This design was run with a modified .lib file in place of the original IHP SG13G2 PDK's. Gate delays, capacitances and power were changed (see the excerpt below), so these are not the results of the original IHP SG13G2. The PDK's .lef, .gds and wire RC files are unchanged.

### src/rtl/mc_control.sv
// Multicycle MIPS control unit: Moore FSM that sequences the multicycle datapath,
// with the data-memory wait handshake, an overflow-trap flop and illegal-opcode detection.
module mc_control #(
    parameter int STATEBITS = 4
) (
    input  logic                 clk,
    input  logic                 reset,
    input  logic [5:0]           op,
    input  logic [5:0]           funct,
    input  logic                 zero,
    input  logic                 sign,
    input  logic                 overflow,
    input  logic                 memready,
    output logic                 memwrite,
    output logic                 memtoreg,
    output logic                 iord,
    output logic                 regwrite,
    output logic                 regdst,
    output logic                 irwrite,
    output logic                 pcen,
    output logic [1:0]           pcsource,
    output logic [1:0]           alusrca,
    output logic [1:0]           alusrcb,
    output logic [4:0]           alucont,
    output logic                 ovf_trap,
    output logic                 illegal,
    output logic [STATEBITS-1:0] state
);
    typedef enum logic [3:0] {
        FETCH = 4'd0, DECODE = 4'd1, MEMADR = 4'd2, MEMRD = 4'd3, MEMWB = 4'd4,
        MEMWR = 4'd5, REX = 4'd6, RWB = 4'd7, BRANCH = 4'd8, JUMP = 4'd9,
        JR = 4'd10, IEX = 4'd11, IWB = 4'd12
    } state_t;

    localparam logic [5:0] OP_R = 6'b000000, OP_LW = 6'b100011, OP_SW = 6'b101011;
    localparam logic [5:0] OP_BEQ = 6'b000100, OP_BNE = 6'b000101, OP_J = 6'b000010;
    localparam logic [5:0] OP_ADDI = 6'b001000, OP_ADDIU = 6'b001001, OP_SLTI = 6'b001010;

    localparam logic [5:0] F_ADD = 6'b100000, F_ADDU = 6'b100001, F_SUB = 6'b100010;
    localparam logic [5:0] F_SUBU = 6'b100011, F_AND = 6'b100100, F_OR = 6'b100101;
    localparam logic [5:0] F_XOR = 6'b100110, F_NOR = 6'b100111, F_SLT = 6'b101010;
    localparam logic [5:0] F_JR = 6'b001000;

    localparam logic [4:0] ALU_ADD = 5'b00000, ALU_SUB = 5'b00001, ALU_AND = 5'b00010;
    localparam logic [4:0] ALU_OR = 5'b00011, ALU_XOR = 5'b00100, ALU_NOR = 5'b00101;
    localparam logic [4:0] ALU_SLT = 5'b00110;

    state_t state_q, state_d, out_state;
    logic   ovf_q, ovf_d;
    logic   op_legal;
    logic   unused_sign;

    // sign is reserved for blez/bgtz and has no effect yet
    assign unused_sign = sign;

    function automatic logic [4:0] rtype_alu(input logic [5:0] f);
        case (f)
            F_ADD, F_ADDU: return ALU_ADD;
            F_SUB, F_SUBU: return ALU_SUB;
            F_AND:         return ALU_AND;
            F_OR:          return ALU_OR;
            F_XOR:         return ALU_XOR;
            F_NOR:         return ALU_NOR;
            F_SLT:         return ALU_SLT;
            default:       return ALU_ADD;
        endcase
    endfunction

    always_comb begin
        case (op)
            OP_R:    op_legal = funct inside {F_ADD, F_ADDU, F_SUB, F_SUBU, F_AND,
                                              F_OR, F_XOR, F_NOR, F_SLT, F_JR};
            OP_LW, OP_SW, OP_BEQ, OP_BNE, OP_J,
            OP_ADDI, OP_ADDIU, OP_SLTI: op_legal = 1'b1;
            default: op_legal = 1'b0;
        endcase
    end

    always_comb begin
        state_d = FETCH;
        ovf_d   = ovf_q;
        case (state_q)
            FETCH: begin
                state_d = DECODE;
                ovf_d   = 1'b0;
            end
            DECODE: begin
                if (!op_legal) begin
                    state_d = FETCH;
                end else begin
                    case (op)
                        OP_R:          state_d = (funct == F_JR) ? JR : REX;
                        OP_LW, OP_SW:  state_d = MEMADR;
                        OP_BEQ, OP_BNE: state_d = BRANCH;
                        OP_J:          state_d = JUMP;
                        default:       state_d = IEX;
                    endcase
                end
            end
            MEMADR: state_d = (op == OP_LW) ? MEMRD : MEMWR;
            MEMRD:  state_d = memready ? MEMWB : MEMRD;
            MEMWR:  state_d = memready ? FETCH : MEMWR;
            REX: begin
                state_d = RWB;
                ovf_d   = overflow & ((funct == F_ADD) | (funct == F_SUB));
            end
            IEX: begin
                state_d = IWB;
                ovf_d   = overflow & (op == OP_ADDI);
            end
            default: state_d = FETCH;
        endcase
    end

    always_ff @(posedge clk) begin
        if (reset) begin
            state_q <= FETCH;
            ovf_q   <= 1'b0;
        end else begin
            state_q <= state_d;
            ovf_q   <= ovf_d;
        end
    end

    // During reset the outputs show FETCH with every strobe held low
    assign out_state = reset ? FETCH : state_q;
    assign state     = STATEBITS'(out_state);

    always_comb begin
        memwrite = 1'b0;
        memtoreg = 1'b0;
        iord     = 1'b0;
        regwrite = 1'b0;
        regdst   = 1'b0;
        irwrite  = 1'b0;
        pcen     = 1'b0;
        pcsource = 2'b00;
        alusrca  = 2'b00;
        alusrcb  = 2'b00;
        alucont  = ALU_ADD;
        ovf_trap = 1'b0;
        illegal  = 1'b0;
        case (out_state)
            FETCH: begin
                alusrcb = 2'b01;
                pcen    = ~reset;
                irwrite = ~reset;
            end
            DECODE: begin
                alusrcb = 2'b11;
                illegal = ~op_legal;
            end
            MEMADR: begin
                alusrca = 2'b01;
                alusrcb = 2'b10;
            end
            MEMRD: iord = 1'b1;
            MEMWB: begin
                memtoreg = 1'b1;
                regwrite = 1'b1;
            end
            MEMWR: begin
                iord     = 1'b1;
                memwrite = 1'b1;
            end
            REX: begin
                alusrca = 2'b01;
                alucont = rtype_alu(funct);
            end
            RWB: begin
                regdst   = 1'b1;
                regwrite = ~ovf_q;
                ovf_trap = ovf_q;
            end
            IEX: begin
                alusrca = 2'b01;
                alusrcb = 2'b10;
                alucont = (op == OP_SLTI) ? ALU_SLT : ALU_ADD;
            end
            IWB: begin
                regwrite = ~ovf_q;
                ovf_trap = ovf_q;
            end
            BRANCH: begin
                alusrca  = 2'b01;
                alucont  = ALU_SUB;
                pcsource = 2'b01;
                pcen     = (op == OP_BEQ) ? zero : ~zero;
            end
            JUMP: begin
                pcsource = 2'b10;
                pcen     = 1'b1;
            end
            JR: begin
                pcsource = 2'b11;
                pcen     = 1'b1;
            end
            default: ;
        endcase
    end
endmodule

### config.mk
export PLATFORM = ihp-sg13g2
export DESIGN_NAME = mc_control
export DESIGN_NICKNAME = d
export VERILOG_FILES = /design/src/rtl/mc_control.sv
export SDC_FILE = /design/constraint.sdc
export NUM_CORES = 1
export LEC_CHECK = 0
export CORE_AREA = 20 20 83 86
export CTS_CLUSTER_SIZE = 6
export DETAILED_ROUTE_END_ITERATION = 12
export DIE_AREA = 0 0 103 106
export DONT_BUFFER_PORTS = 1
export LIB_FILES = /design/modified/sg13g2_stdcell_typ_1p20V_25C.lib
export PLACE_DENSITY = 0.59
export SETUP_SLACK_MARGIN = 0.02
export SLEW_MARGIN = 20
export SYNTH_ARGS = -nofsm -noshare
export SYNTH_HDL_FRONTEND = slang
export SYNTH_SLANG_ARGS = --single-unit
### constraint.sdc
create_clock -name clk -period 1.1 [get_ports clk]
set_input_delay 0 -clock clk [delete_from_list [all_inputs] [get_ports clk]]
set_output_delay 0 -clock clk [all_outputs]
set_load 0.02 [all_outputs]
### ihp-sg13g2_excerpts/config.mk
# From ihp-sg13g2/config.mk (excerpt)
# A value set with ?= is a default, which the design's own settings replace.
export DONT_USE_CELLS += \
sg13g2_lgcp_1 \
sg13g2_sighold \
sg13g2_slgcp_1 \
sg13g2_dfrbp_2
export MIN_ROUTING_LAYER    ?= Metal2
export MAX_ROUTING_LAYER    ?= Metal5
### ihp-sg13g2_excerpts/tech.lef
# From ihp-sg13g2/lef/sg13g2_tech.lef (excerpt)
LAYER Metal2
  TYPE ROUTING ;
  DIRECTION VERTICAL ;
  PITCH 0.48 ;
  WIDTH 0.20 ;
END Metal2
LAYER Metal3
  TYPE ROUTING ;
  DIRECTION HORIZONTAL ;
  PITCH 0.42 ;
  WIDTH 0.20 ;
END Metal3
LAYER Metal4
  TYPE ROUTING ;
  DIRECTION VERTICAL ;
  PITCH 0.48 ;
  WIDTH 0.20 ;
END Metal4
LAYER Metal5
  TYPE ROUTING ;
  DIRECTION HORIZONTAL ;
  PITCH 0.42 ;
  WIDTH 0.20 ;
END Metal5
# From ihp-sg13g2/lef/sg13g2_stdcell.lef (excerpt)
SITE CoreSite
  CLASS CORE ;
  SIZE 0.48 BY 3.78 ;
END CoreSite
### ihp-sg13g2_excerpts/setRC.tcl
# From ihp-sg13g2/setRC.tcl (excerpt)
# Resistance in kohm and capacitance in pF, per um of wire. Final timing uses extracted values instead.
set_layer_rc -layer Metal2 -resistance 2.53519E-03 -capacitance 1.69121E-04
set_layer_rc -layer Metal3 -resistance 1.54329E-03 -capacitance 1.82832E-04
set_layer_rc -layer Metal4 -resistance 6.31424E-04 -capacitance 1.66454E-04
set_layer_rc -layer Metal5 -resistance 6.84051E-04 -capacitance 8.57431E-05
set_wire_rc -signal -resistance 2.07259E-03 -capacitance 1.73072E-04
set_wire_rc -clock -resistance 2.48603E-03 -capacitance 1.44812E-04
### ihp-sg13g2_excerpts/modified/cells.lib
/* Modified .lib (not the original IHP SG13G2 values) */
/* An excerpt, not the whole library; the values are the modified ones that the flow read. Cells:
   for some kinds of gate, the type with the most total area after synthesis (run 1). Some cells of
   the worst setup path after layout (run 1) are included. Some of that path's arcs have their delay
   table, with only the index points near the path's slews and loads. Where several tables fit an
   arc's edges, the slowest sets its delay; tables that set no delay on this path are left out.
   Further tables are examples, with their first few index points only. Everything else is left out.
   */
/* /design/modified/sg13g2_stdcell_typ_1p20V_25C.lib (modified) */
library (sg13g2_stdcell_typ_1p20V_25C) {
  delay_model : table_lookup;
  capacitive_load_unit (1,pf);
  leakage_power_unit : "1pW";
  time_unit : "1ns";
  voltage_unit : "1V";
  nom_voltage : 1.2;
  power_lut_template (POWER_7x7ds1) {
    variable_1 : input_transition_time;
    variable_2 : total_output_net_capacitance;
  }
  lu_table_template (TIMING_DELAY_7x7ds1) {
    variable_1 : input_net_transition;
    variable_2 : total_output_net_capacitance;
  }
  power_lut_template (passive_POWER_7x1ds1) {
    variable_1 : input_transition_time;
  }
  cell (sg13g2_a21oi_1) {
    area : 9.072;
    cell_leakage_power : 235.823;
    pin (Y) {
      direction : "output";
      function : "!((A1*A2)+B1)";
      max_capacitance : 0.3;
    }
    pin (A1) {
      direction : "input";
      capacitance : 0.00328517;
    }
    pin (A2) {
      direction : "input";
      capacitance : 0.00332394;
    }
    pin (B1) {
      direction : "input";
      capacitance : 0.00313734;
    }
  }
  cell (sg13g2_a221oi_1) {
    area : 14.5152;
    pin (Y) {
      direction : "output";
      function : "!((A1*A2)+(B1*B2)+C1)";
      max_capacitance : 0.3;
      timing () {
        related_pin : "B2";
        timing_sense : negative_unate;
        timing_type : combinational;
        when : "(A1 * !A2 * B1 * !C1)";
        cell_rise (TIMING_DELAY_7x7ds1) {
          index_1 ("0.0186, 0.0966");
          index_2 ("0.001, 0.0234");
          values ( \
            "0.0998225, 0.285417", \
            "0.126728, 0.313959" \
          );
        }
      }
    }
    pin (A1) {
      direction : "input";
      capacitance : 0.00323354;
    }
    pin (A2) {
      direction : "input";
      capacitance : 0.00327269;
    }
    pin (B1) {
      direction : "input";
      capacitance : 0.00318774;
    }
    pin (B2) {
      direction : "input";
      capacitance : 0.00329244;
    }
    pin (C1) {
      direction : "input";
      capacitance : 0.00311293;
    }
  }
  cell (sg13g2_and2_2) {
    area : 10.8864;
    pin (X) {
      direction : "output";
      function : "(A*B)";
      max_capacitance : 0.6;
      timing () {
        related_pin : "B";
        timing_sense : positive_unate;
        timing_type : combinational;
        cell_fall (TIMING_DELAY_7x7ds1) {
          index_1 ("0.0186, 0.0966");
          index_2 ("0.001, 0.0468, 0.078");
          values ( \
            "0.0797118, 0.148913, 0.186938", \
            "0.122136, 0.192266, 0.230329" \
          );
        }
      }
    }
    pin (A) {
      direction : "input";
      capacitance : 0.00337639;
    }
    pin (B) {
      direction : "input";
      capacitance : 0.00339578;
    }
  }
  cell (sg13g2_and3_1) {
    area : 12.7008;
    cell_leakage_power : 327.056;
    pin (X) {
      direction : "output";
      function : "(A*B*C)";
      max_capacitance : 0.3;
    }
    pin (A) {
      direction : "input";
      capacitance : 0.00337251;
    }
    pin (B) {
      direction : "input";
      capacitance : 0.00334417;
    }
    pin (C) {
      direction : "input";
      capacitance : 0.0033549;
    }
  }
  cell (sg13g2_buf_1) {
    area : 7.2576;
    cell_leakage_power : 155.547;
    pin (X) {
      direction : "output";
      function : "A";
      max_capacitance : 0.3;
      timing () {
        related_pin : "A";
        timing_sense : positive_unate;
        timing_type : combinational;
        cell_rise (TIMING_DELAY_7x7ds1) {
          index_1 ("0.0186, 0.0966");
          index_2 ("0.001, 0.0234, 0.039");
          values ( \
            "0.0452278, 0.104937, 0.144591", \
            "0.0755066, 0.135797, 0.175516" \
          );
        }
      }
    }
    pin (A) {
      direction : "input";
      capacitance : 0.00289714;
    }
  }
  cell (sg13g2_dfrbpq_1) {
    area : 48.9888;
    cell_leakage_power : 1245.66;
    pin (Q) {
      direction : "output";
      function : "IQ";
      max_capacitance : 0.3;
      timing () {
        related_pin : "CLK";
        timing_sense : non_unate;
        timing_type : rising_edge;
        cell_fall (TIMING_DELAY_7x7ds1) {
          index_1 ("0.0186, 0.0966");
          index_2 ("0.001, 0.0234");
          values ( \
            "0.117257, 0.15893", \
            "0.145839, 0.187608" \
          );
        }
      }
    }
    pin (CLK) {
      direction : "input";
      capacitance : 0.0034344;
      internal_power () {
        rise_power (passive_POWER_7x1ds1) {
          index_1 ("0.0186, 0.0966, 0.174");
          values ( \
            "0.0117096, 0.0113001, 0.0113281" \
          );
        }
      }
    }
    pin (D) {
      direction : "input";
      capacitance : 0.00176033;
    }
    pin (RESET_B) {
      direction : "input";
      capacitance : 0.00630746;
    }
    ff (IQ,IQN) {
      clear : "RESET_B'";
      clocked_on : "CLK";
      next_state : "D";
    }
  }
  cell (sg13g2_inv_1) {
    area : 5.4432;
    cell_leakage_power : 115.926;
    pin (Y) {
      direction : "output";
      function : "!(A)";
      max_capacitance : 0.3;
      timing () {
        related_pin : "A";
        timing_sense : negative_unate;
        timing_type : combinational;
        cell_rise (TIMING_DELAY_7x7ds1) {
          index_1 ("0.0186, 0.0966, 0.174");
          index_2 ("0.001, 0.0234");
          values ( \
            "0.0162461, 0.0670686", \
            "0.0314684, 0.100629", \
            "0.0390728, 0.127214" \
          );
        }
      }
    }
    pin (A) {
      direction : "input";
      capacitance : 0.00389973;
    }
  }
  cell (sg13g2_mux2_1) {
    area : 18.144;
    cell_leakage_power : 315.314;
    pin (X) {
      direction : "output";
      function : "(!S*A0)+(S*A1)";
      max_capacitance : 0.3;
      timing () {
        related_pin : "A0";
        timing_sense : positive_unate;
        timing_type : combinational;
        cell_rise (TIMING_DELAY_7x7ds1) {
          index_1 ("0.0186, 0.0966, 0.174");
          index_2 ("0.001, 0.0234, 0.039");
          values ( \
            "0.0505456, 0.0957274, 0.124127", \
            "0.0732667, 0.118661, 0.147123", \
            "0.0887282, 0.134694, 0.163247" \
          );
        }
      }
    }
    pin (A0) {
      direction : "input";
      capacitance : 0.00255811;
    }
    pin (A1) {
      direction : "input";
      capacitance : 0.00265384;
    }
    pin (S) {
      direction : "input";
      capacitance : 0.00464629;
    }
  }
  cell (sg13g2_nand2_1) {
    area : 7.2576;
    cell_leakage_power : 112.931;
    pin (Y) {
      direction : "output";
      function : "!(A*B)";
      max_capacitance : 0.3;
    }
    pin (A) {
      direction : "input";
      capacitance : 0.00300137;
    }
    pin (B) {
      direction : "input";
      capacitance : 0.00309724;
    }
  }
  cell (sg13g2_nand2b_2) {
    area : 14.5152;
    pin (Y) {
      direction : "output";
      function : "!(!A_N*B)";
      max_capacitance : 0.6;
      timing () {
        related_pin : "A_N";
        timing_sense : positive_unate;
        timing_type : combinational;
        cell_fall (TIMING_DELAY_7x7ds1) {
          index_1 ("0.0186, 0.0966");
          index_2 ("0.001, 0.0468");
          values ( \
            "0.0917928, 0.205174", \
            "0.133402, 0.247028" \
          );
        }
      }
    }
    pin (A_N) {
      direction : "input";
      capacitance : 0.00228767;
    }
    pin (B) {
      direction : "input";
      capacitance : 0.00584029;
    }
  }
  cell (sg13g2_nor2_1) {
    area : 7.2576;
    cell_leakage_power : 134.336;
    pin (Y) {
      direction : "output";
      function : "!(A+B)";
      max_capacitance : 0.3;
      timing () {
        related_pin : "A";
        timing_sense : negative_unate;
        timing_type : combinational;
        cell_rise (TIMING_DELAY_7x7ds1) {
          index_1 ("0.0186, 0.0966");
          index_2 ("0.001, 0.0234");
          values ( \
            "0.0251687, 0.10375", \
            "0.0393664, 0.122424" \
          );
        }
      }
      internal_power () {
        related_pin : "B";
        rise_power (POWER_7x7ds1) {
          index_1 ("0.0186, 0.0966, 0.174");
          index_2 ("0.001, 0.0234, 0.039");
          values ( \
            "0.00255497, 0.00303285, 0.00303571", \
            "0.00245955, 0.00274313, 0.00278376", \
            "0.0026358, 0.00271783, 0.00273961" \
          );
        }
      }
    }
    pin (A) {
      direction : "input";
      capacitance : 0.00386166;
    }
    pin (B) {
      direction : "input";
      capacitance : 0.00370721;
    }
  }
  cell (sg13g2_o21ai_1) {
    area : 9.072;
    cell_leakage_power : 319.133;
    pin (Y) {
      direction : "output";
      function : "!((A1+A2)*B1)";
      max_capacitance : 0.3;
      timing () {
        related_pin : "A2";
        timing_sense : negative_unate;
        timing_type : combinational;
        cell_rise (TIMING_DELAY_7x7ds1) {
          index_1 ("0.0966, 0.174");
          index_2 ("0.001, 0.0234, 0.039");
          values ( \
            "0.0896553, 0.257032, 0.36691", \
            "0.110713, 0.292531, 0.402856" \
          );
        }
      }
      internal_power () {
        related_pin : "B1";
        rise_power (POWER_7x7ds1) {
          index_1 ("0.0186, 0.0966, 0.174");
          index_2 ("0.001, 0.0234");
          values ( \
            "0.00215767, 0.00281199", \
            "0.00196227, 0.00251127", \
            "0.00215119, 0.00232698" \
          );
        }
      }
    }
    pin (A1) {
      direction : "input";
      capacitance : 0.00320297;
    }
    pin (A2) {
      direction : "input";
      capacitance : 0.00317357;
    }
    pin (B1) {
      direction : "input";
      capacitance : 0.00304915;
    }
  }
  cell (sg13g2_or4_1) {
    area : 14.5152;
    cell_leakage_power : 213.467;
    pin (X) {
      direction : "output";
      function : "(A+B+C+D)";
      max_capacitance : 0.3;
      timing () {
        related_pin : "A";
        timing_sense : positive_unate;
        timing_type : combinational;
        cell_rise (TIMING_DELAY_7x7ds1) {
          index_1 ("0.0186, 0.0966");
          index_2 ("0.001, 0.0234, 0.039");
          values ( \
            "0.066199, 0.134447, 0.177748", \
            "0.108417, 0.176516, 0.219832" \
          );
        }
      }
    }
    pin (A) {
      direction : "input";
      capacitance : 0.00287251;
    }
    pin (B) {
      direction : "input";
      capacitance : 0.00277184;
    }
    pin (C) {
      direction : "input";
      capacitance : 0.00273547;
    }
    pin (D) {
      direction : "input";
      capacitance : 0.00264434;
    }
  }
  cell (sg13g2_tiehi) {
    area : 7.2576;
    cell_leakage_power : 96.3897;
    pin (L_HI) {
      direction : "output";
      function : "1";
    }
  }
  cell (sg13g2_xnor2_1) {
    area : 14.5152;
    cell_leakage_power : 535.609;
    pin (Y) {
      direction : "output";
      function : "!(A^B)";
      max_capacitance : 0.3;
      timing () {
        related_pin : "A";
        timing_sense : non_unate;
        timing_type : combinational;
        cell_rise (TIMING_DELAY_7x7ds1) {
          index_1 ("0.0186, 0.0966");
          index_2 ("0.001, 0.0234");
          values ( \
            "0.0473246, 0.162181", \
            "0.0712859, 0.190167" \
          );
        }
      }
    }
    pin (A) {
      direction : "input";
      capacitance : 0.00787051;
    }
    pin (B) {
      direction : "input";
      capacitance : 0.00712363;
    }
  }
}
(results with the modified .lib)
## Yosys cells after proc, flatten, opt, wreduce, memory -nomap -nowiden

Cells that the tools add are included.
Widths: inputs -> output; s select.

| operators by class | value |
|---|---|
| eq/ne operators | 36 |
| mux-type cells | 26 |
| bitwise operators | 7 |
| reductions and logical operators | 14 |

Operator list:

| cell | number |
|---|---|
| $eq 6x6->1 const B | 11 |
| $pmux 4 s7 | 1 |
| $eq 4x3->1 const B | 6 |
| $eq 4x4->1 const B | 6 |
| $eq 6x4->1 const B | 4 |
| $pmux 3 s6 | 1 |
| $eq 4x2->1 const B | 4 |
| $pmux 4 s4 | 1 |
| $reduce_or 2->1 | 7 |
| $eq 6x3->1 const B | 2 |
| $mux 3 | 4 |
| $mux 4 | 3 |
| $pmux 2 s3 | 2 |
| $reduce_bool 10->1 | 1 |
| $mux 1 | 9 |
| $pmux 3 s3 | 1 |
| $eq 4x1->1 const B | 2 |
| $logic_not 4->1 | 2 |
| $reduce_or 8->1 | 1 |
| $eq 6x2->1 const B | 1 |
| $logic_not 6->1 | 1 |
| $pmux 1 s3 | 2 |
| $not 1->1 | 4 |
| $pmux 1 s2 | 2 |
| other kinds (4) | 5 |

| storage, ports and cells | value |
|---|---|
| flip-flop bits (word level) | 5 |
| bits of input ports | 18 |
| output and inout port bits | 24 |
| logic and storage cells | 85 |

## Depth between registers and ports, before layout

Gate-level depths: netlist (run 1).

| depth | value |
|---|---|
| depth in word-level cells | 5 |
| depth in mapped cells | 6 |
| gate-level depth less buffers | 5 |

## Worst setup path after synthesis (run 1)

Ideal clock, no wire load.

| path | value |
|---|---|
| path kind | flip-flop to flip-flop |
| from | reg state_q[1] |
| to | reg state_q[1] |
| setup time | 0.099 ns |
| data arrival time | 0.803 ns |
| required time | 1.001 ns |
| path slack | 0.198 ns |
| stages on the path, launching flop included | 6 |
| buffers on the path | 0 |
| period minus slack after synthesis | 0.902 ns |
| cells stage by stage | dfrbpq_1 > nand2b_2 > and2_2 > a221oi_1 > nand4_1 > o21ai_1 |

| between the ends | value |
|---|---|
| word-level cells in the longest chain between the ends | 2 |
| elaborated cells on any way between the ends | 8 |
| classes of those cells | 6 x eq/ne; 1 x mux; 1 x reduce/logical |

RTL lines:

| element | RTL line | source |
|---|---|---|
| start, declared | 48 | `state_t state_q, state_d, out_state;` |
| start signal, assigned | 120 | `state_q <= state_d;` |
| $eq 4x4->1, or another cell as far along | 82 | `case (state_q)` |
| $pmux 4 s7 * | 82 |  |

Mark *: on every way between the ends. The rest lies on a longest branch, timed or not.
A chain may end at the register's enable or synchronous reset.

## Worst setup path after layout (run 1)

| path | value |
|---|---|
| from | reg state_q[0] |
| to | reg state_q[1] |

The elaborated chain is that of the path after synthesis.

## Use of the excerpt's cells after synthesis (run 1)

Cells by type:

| cell type | number | total area (um^2) |
|---|---|---|
| dfrbpq_1 | 5 | 244.9 |
| o21ai_1 | 14 | 127.0 |
| nor2_1 | 16 | 116.1 |
| nand2_1 | 12 | 87.1 |
| a21oi_1 | 9 | 81.6 |
| inv_1 | 10 | 54.4 |
| mux2_1 | 3 | 54.4 |
| buf_1 | 7 | 50.8 |
| a221oi_1 | 3 | 43.5 |
| nand2b_2 | 2 | 29.0 |
| or4_1 | 2 | 29.0 |
| xnor2_1 | 2 | 29.0 |
| and3_1 | 1 | 12.7 |
| and2_2 | 1 | 10.9 |
| tiehi | 1 | 7.3 |
| other types (15) | 60 | 584.2 |
| total | 148 | 1562.2 |

## Slew, load and delay along the final worst setup path (run 1)

Extracted parasitics: loads include the wires, and delays are computed at the effective capacitance, not at the whole load.

| launch | value |
|---|---|
| path kind | flip-flop to flip-flop |
| clock arrival at the launching flip-flop | 0.1329 ns |

Arc by arc:

| cell type | arc | transitions | input wire delay (ns) | slew at the input (ns) | load capacitance (pF) | arc delay (ns) | output arrival (ns) |
|---|---|---|---|---|---|---|---|
| dfrbpq_1 | CLK->Q | rise->fall | 0.0000 | 0.0368 | 0.0189 | 0.1570 | 0.2899 |
| nand2b_2 | A_N->Y | fall->fall | 0.0003 | 0.0500 | 0.0199 | 0.1552 | 0.4455 |
| and2_2 | B->X | fall->fall | 0.0002 | 0.0888 | 0.0219 | 0.1496 | 0.5952 |
| a221oi_1 | B2->Y | fall->rise | 0.0004 | 0.0521 | 0.0088 | 0.1766 | 0.7722 |
| nand4_1 | A->Y | rise->fall | 0.0001 | 0.1617 | 0.0046 | 0.1420 | 0.9144 |
| o21ai_1 | A2->Y | fall->rise | 0.0000 | 0.1156 | 0.0031 | 0.1108 | 1.0252 |

| end of the path | value |
|---|---|
| data arrival time | 1.0252 ns |
| required time | 1.1349 ns |
| path slack | 0.1096 ns |

(results with the modified .lib)
==> results of run 1 <==
## power by group through the flow
stage          Clock [mW]  Combinational, mW  Sequential (mW)
6_report            0.137              0.191            0.276
5_1_grt             0.149              0.207            0.276
4_1_cts             0.143              0.184            0.276
3_5_place_dp            0              0.178            0.279
3_3_place_gp            0              0.175            0.279
2_1_floorplan           0              0.156            0.277
## cells by family after synthesis
kind of cell           count (synthesis)  synth area share (%)
AO/OA/AOI/OAI                         28                  17.8
XOR/XNOR                               3                  2.79
buffers and inverters                 19                  7.90
flip-flops                             5                  15.7
multiplexers                           3                  3.48
other                                  2                 0.929
AND/OR/NAND/NOR                       88                  51.5
## stage by stage
| stage | std cells | utilization, % | cell area, um2 | worst slack [ns] |
|---|---|---|---|---|
| 2_1_floorplan | 154 | - | 1610 | 0.198 |
| 3_3_place_gp | 156 | 42.8 | 1620 | 0.147 |
| 6_report | 163 | 45.6 | 1720 | 0.110 |
| 3_5_place_dp | 156 | 42.8 | 1620 | 0.0884 |
| 5_1_grt | 163 | 45.6 | 1720 | 0.0224 |
| 4_1_cts | 162 | 44.7 | 1690 | 0.0413 |
## layout by cell type (no fill, tap or decap), drive strengths merged, types with 3 or more instances in the layout
master,n
tiehi,5
inv,10
a21oi,9
nor3,10
nor2,16
o21ai,14
nor4,8
nand3,8
tielo,3
nand4,3
or2,3
a221oi,3
nand2,13
dfrbpq,5
nand2b,11
mux2,3
buf,16
nor2b,9
## final timing paths
kind / end / depth (start not counted)
max: state_q[1] / 5
min: state_q[1] / 3
max reg2reg: state_q[1] / 5
min reg2reg: ovf_q / 4
## state kept, by name, indices dropped and copies added (netlist names)
| register | cells |
|---|---|
| state_q | 4 |
| ovf_q | 1 |
## routing by layer
layer	vias up	share of wire (%)	track usage [%]	routed length, um
Metal2	464	56	15.2	2360
Metal5	-	0	0	0
Metal4	0	1.0	0	42
Metal3	14	43	7.80	1810
Metal1	538	-	-	-
## worst reg2reg max path: stages, from the launching register on
cell	delay, ns
dfrbpq_1	0.16
nand2b_2	0.16
and2_2	0.15
a221oi_1	0.18
nand4_1	0.14
o21ai_1	0.11
## timing repair
item / CTS / global route
gates resized for setup: 0 / 7
hold endpoints to repair: 1 / 0
setup buffers: 0 / 1
setup endpoints to repair: 0 / 5
hold buffers: 2 / 0
## area by class of cell
type,instances,area (um2)
flip-flops and latches,5,245
tie cells,8,58.1
multi-input cells,122,1200
fillers,255,2050
inverters,10,54.4
repair buffers,14,125
clock buffers,4,36.3
==> flow_metrics.env, run 1 <==
export IMPL_setup_violations_final=0
export IMPL_skew_ns=0.000942
export IMPL_worstMarginPinSlew_ns=0.279
export IMPL_worstPathArrival_ns=1.03
export IMPL_wl_um=4220
export IMPL_netlist_instances=148
export IMPL_ys_types=30
export IMPL_cp_max_fo=4
export IMPL_yosysMostFrequentCell="nor2_1"
export IMPL_critPathSlowestCell="a221oi_1"
export IMPL_clock_tree_root_cell="buf_2"
export IMPL_fp_dieW_um=103
export IMPL_sequentialPowerShare_pct=45.8
export IMPL_synth_top_cell_area_share_pct=15.7
export IMPL_whs_ns=0.0294
export IMPL_core_area_mm2=0.00377
export IMPL_synth_ff_type="dfrbpq_1"
export IMPL_num_vias=1016
export IMPL_hp_class="primary input to flop"
export IMPL_cp_end_kind="flop"
export IMPL_slowest_delay_ns=0.18
export IMPL_cts_sinks=5
export IMPL_clock_latency_ns=0.13
export IMPL_synth_yosys_seq_area_share_pct=15.7
export IMPL_critPathLaunch="state_q[0]"
export IMPL_crit_required_ns=1.13
export IMPL_synthesis_area_mm2=0.00156
export IMPL_finalHoldViolCount=0
export IMPL_place_port_buffers=0
export IMPL_p_clk_share_pct=22.6
export IMPL_grt_max_degree=13
export IMPL_grt_usage_pct=5.46
export IMPL_io_pins=42
export IMPL_place_gp_congestion=0.535
export IMPL_setup_tns_ns=0
export IMPL_hold_start="reset"
export IMPL_first_iter_violations=93
export IMPL_syn_avg_cell_area_um2=10.6
export IMPL_wl_per_cell_um=25.9
export IMPL_period_needed_ns=0.990
export IMPL_antenna_left=0
export IMPL_grt_pass1_vias=988
export IMPL_drc=0
export IMPL_dp_hpwl_um=3600
export IMPL_cts_buffer_depth=2
export IMPL_die_area_mm2=0.0109
export IMPL_fin_crit_sh_pct=90.0
export IMPL_synth_area_leader_cell="dfrbpq_1"
export IMPL_clk_pin_slew_ns=0.04
export IMPL_cts_made_buffers=3
export IMPL_grt_pass1_wl_um=6560
export IMPL_cap_viol_max_count=0
export IMPL_leakagePower_nw=221
export IMPL_area_growth_pct=10.1
export IMPL_yosys_register_bits=5
export IMPL_status="finished, final reports clean"
export IMPL_cts_tree="done"
export IMPL_cp_cell_sequence="nand2b_2 > and2_2 > a221oi_1 > nand4_1 > o21ai_1"
export IMPL_rows=16
export IMPL_h_tree_depth=1
export IMPL_grt_overflow_total=0
export IMPL_synth_top_cells_by_count="16 x nor2_1, 14 x o21ai_1, 12 x nand2_1, 10 x inv_1, 10 x nor3_1"
export IMPL_path_delay_family="simple AND/OR/NAND/NOR gates"
export IMPL_worst_ir_drop_vdd_mv=2.96
export IMPL_drt_vias_per_instance=6.23
export IMPL_rsz0062_at_grt="false"
export IMPL_drtPass1Iterations=4
export IMPL_finalMaxSlewViolations=0
export IMPL_path_buf_inv=0
export IMPL_p_int_mw=0.435
export IMPL_switching_power_mw=0.169
export IMPL_drive_above_1_share_pct=9.20
export IMPL_power_density_mw_per_mm2=351
export IMPL_crit_reg2reg_launch="state_q[0]"
export IMPL_synth_warnings=1
export IMPL_power_frac_comb_pct=31.6
export IMPL_initial_utilization_pct=41.4
export IMPL_switching_share_pct=27.9
export IMPL_total_power_mw=0.604
export IMPL_die_height_um=106
export IMPL_tap_cells=0
export IMPL_fmax_mhz=1010
export IMPL_max_slew_margin_pct=88.9
export IMPL_synthTopCellsByArea="dfrbpq_1 16%, o21ai_1 8.1%, nor2_1 7.4%, nor3_1 5.8%, nand2_1 5.6%"
export IMPL_crit_type="flop to flop"
export IMPL_cp_start_kind="flop"
export IMPL_nets=182
export IMPL_diodes=0
export IMPL_r2r_slack_ns=0.11
export IMPL_drv_fanout=0
export IMPL_antenna_found_initial=0
No activity file was read; power rests on OpenSTA's default activity.
==> inputs of run 2 (changes only) <==
==> constraint.sdc (replaced) <==
create_clock -name clk -period 1 [get_ports clk]
set_input_delay 0 -clock clk [delete_from_list [all_inputs] [get_ports clk]]
set_output_delay 0 -clock clk [all_outputs]
set_load 0.02 [all_outputs]
(results with the modified .lib)
==> run 2 against run 1 <==
Compared with the run above:
- clock skew grew 0.0014 ns
- sequential cell count did not move
- final cell count rose by 6.1%
- sequential power up 12%
- total power increased by 13%
- critical path depth increased by 1
- critical path type is now flop to output pin
- largest cell class unchanged
==> flow_metrics.env, run 2 (synthesized netlist as in run 1, its figures left out) <==
export IMPL_cts_tree="done"
export IMPL_cts_buffer_depth=2
export IMPL_crit_required_ns=1.00
export IMPL_skew_ns=0.00238
export IMPL_regMostFlops="state_q"
export IMPL_fin_cells=173
export IMPL_timing_rr_end="state_q[1]"
export IMPL_fp_dieW_um=103
export IMPL_core_area_mm2=0.00377
export IMPL_antenna_found_initial=0
export IMPL_grt_max_degree=13
export IMPL_nets=192
export IMPL_status="finished, final reports clean"
export IMPL_cts_sinks=5
export IMPL_max_slew_margin_pct=89.2
export IMPL_initial_utilization_pct=41.4
export IMPL_leakagePower_nw=209
export IMPL_setup_violations_final=0
export IMPL_antenna_left=0
export IMPL_die_area_mm2=0.0109
export IMPL_critPathLaunch="state_q[1]"
export IMPL_fmax_mhz=1060
export IMPL_largest_register_ffs=4
export IMPL_placedCellCount=162
export IMPL_place_gp_congestion=0.535
export IMPL_clock_tree_root_cell="buf_2"
export IMPL_biggestRegsByFlops="state_q x4, ovf_q x1"
export IMPL_worst_ir_drop_vdd_mv=2.31
export IMPL_finalMaxSlewViolations=0
export IMPL_hold_depth=1
export IMPL_drive_above_1_share_pct=15.0
export IMPL_power_density_mw_per_mm2=368
export IMPL_worstMarginPinSlew_ns=0.270
export IMPL_diodes=0
export IMPL_pre_cts_slack_ns=0.0502
export IMPL_die_height_um=106
export IMPL_grt_usage_pct=5.63
export IMPL_fin_ws_ns=0.0545
export IMPL_drtPass1Iterations=4
export IMPL_fin_crit_sh_pct=94.6
export IMPL_r2r_slack_ns=0.07
export IMPL_wl_um=4400
export IMPL_cp_end_kind="output pin"
export IMPL_h_tree_depth=1
export IMPL_cp_start_kind="flop"
export IMPL_clk_pin_slew_ns=0.04
export IMPL_drc=0
export IMPL_finalHoldViolCount=0
export IMPL_crit_type="flop to output pin"
export IMPL_rows=16
export IMPL_grt_overflow_total=0
export IMPL_period_needed_ns=0.946
export IMPL_reg2reg_depth=5
export IMPL_wl_per_cell_um=25.4
export IMPL_area_growth_pct=18.7
export IMPL_grt_pass1_vias=1038
export IMPL_place_port_buffers=0
export IMPL_cap_viol_max_count=0
export IMPL_io_pins=42
export IMPL_drt_vias_per_instance=6.24
export IMPL_crit_reg2reg_launch="state_q[1]"
export IMPL_first_iter_violations=131
export IMPL_final_cell_mix="16 x nor2_1, 15 x buf_1, 14 x o21ai_1"
export IMPL_cp_max_fo=5
export IMPL_rsz0062_at_grt="true"
export IMPL_num_vias=1079
export IMPL_tap_cells=0
export IMPL_worstPathArrival_ns=0.95
export IMPL_drv_fanout=0
export IMPL_fillers=251
export IMPL_clock_latency_ns=0.13
export IMPL_final_common_cell="nor2_1"
export IMPL_cp_endpoint="alucont[2]"
export IMPL_hp_class="primary input to output pin"
export IMPL_total_power_mw=0.683
export IMPL_dp_hpwl_um=3550
export IMPL_cts_made_buffers=3
export IMPL_grt_pass1_wl_um=6800
-- run 2: changes by cell type in the layout (fill, tap and decap cells not counted), moves of 3 or more --
cell and change:
buf_1 +6, buf_4 +3, dfrbpq_1 -3, dfrbpq_2 +3
-- run 2: stage by stage --
stage / utilization [%] / area (um2) / hold WS [ns] / TNS (ns)
after floorplan: - / 1610 / 0.113 / 0
after global placement: 44.1 / 1670 / 0.0480 / 0
after global routing: 49.1 / 1850 / 0.0495 / -0.0161
final: 49.1 / 1850 / 0.0397 / 0
after detailed placement: 44.1 / 1670 / 0.0477 / 0
after CTS: 47.1 / 1780 / 0.0424 / 0
-- run 2: final cells by class --
cell class | count | area (um2) | area share, %
multi-input cells | 122 | 1220 | 65.7
flip-flops and latches | 5 | 250 | 13.5
clock buffers | 4 | 36.3 | 1.96
repair buffers | 24 | 236 | 12.7
tie cells | 8 | 58.1 | 3.13
inverters | 10 | 56.2 | 3.03
-- run 2: timing repair --
action	in CTS	in global routing
pin swaps	0	5
endpoints found under the hold margin	1	0
gates resized for setup	7	12
setup buffers	0	5
setup endpoints to repair	4	9
hold buffers	2	0
-- run 2: routing by layer --
| layer | GRT usage, % | vias up | routed length [um] |
|---|---|---|---|
| Metal1 | - | 558 | - |
| Metal5 | 0 | - | 0 |
| Metal2 | 15.0 | 504 | 2400 |
| Metal3 | 8.46 | 17 | 1910 |
| Metal4 | 0 | 0 | 88 |
-- run 2: where the power goes --
| part | switching (mW) | internal [mW] |
|---|---|---|
| registers | 0.00935 | 0.300 |
| clock network | 0.0568 | 0.0904 |
| logic | 0.123 | 0.103 |
-- run 2: worst min path at each step --
stage	slack (ns)	from	end
after floorplan	0.11	overflow	ovf_q
after global placement	0.05	reset	state[0]
after detailed placement	0.05	reset	state[0]
after CTS	0.04	reset	state_q[1]
after global routing	0.05	reset	state[0]
final	0.04	reset	state[0]
-- run 2: worst max-delay path: stages, from the launching register on --
cell and delay (ns):
dfrbpq_2 0.16, buf_8 0.07, nand2_2 0.07, buf_2 0.10, or4_1 0.17, nor4_2 0.08, nand2b_2 0.15
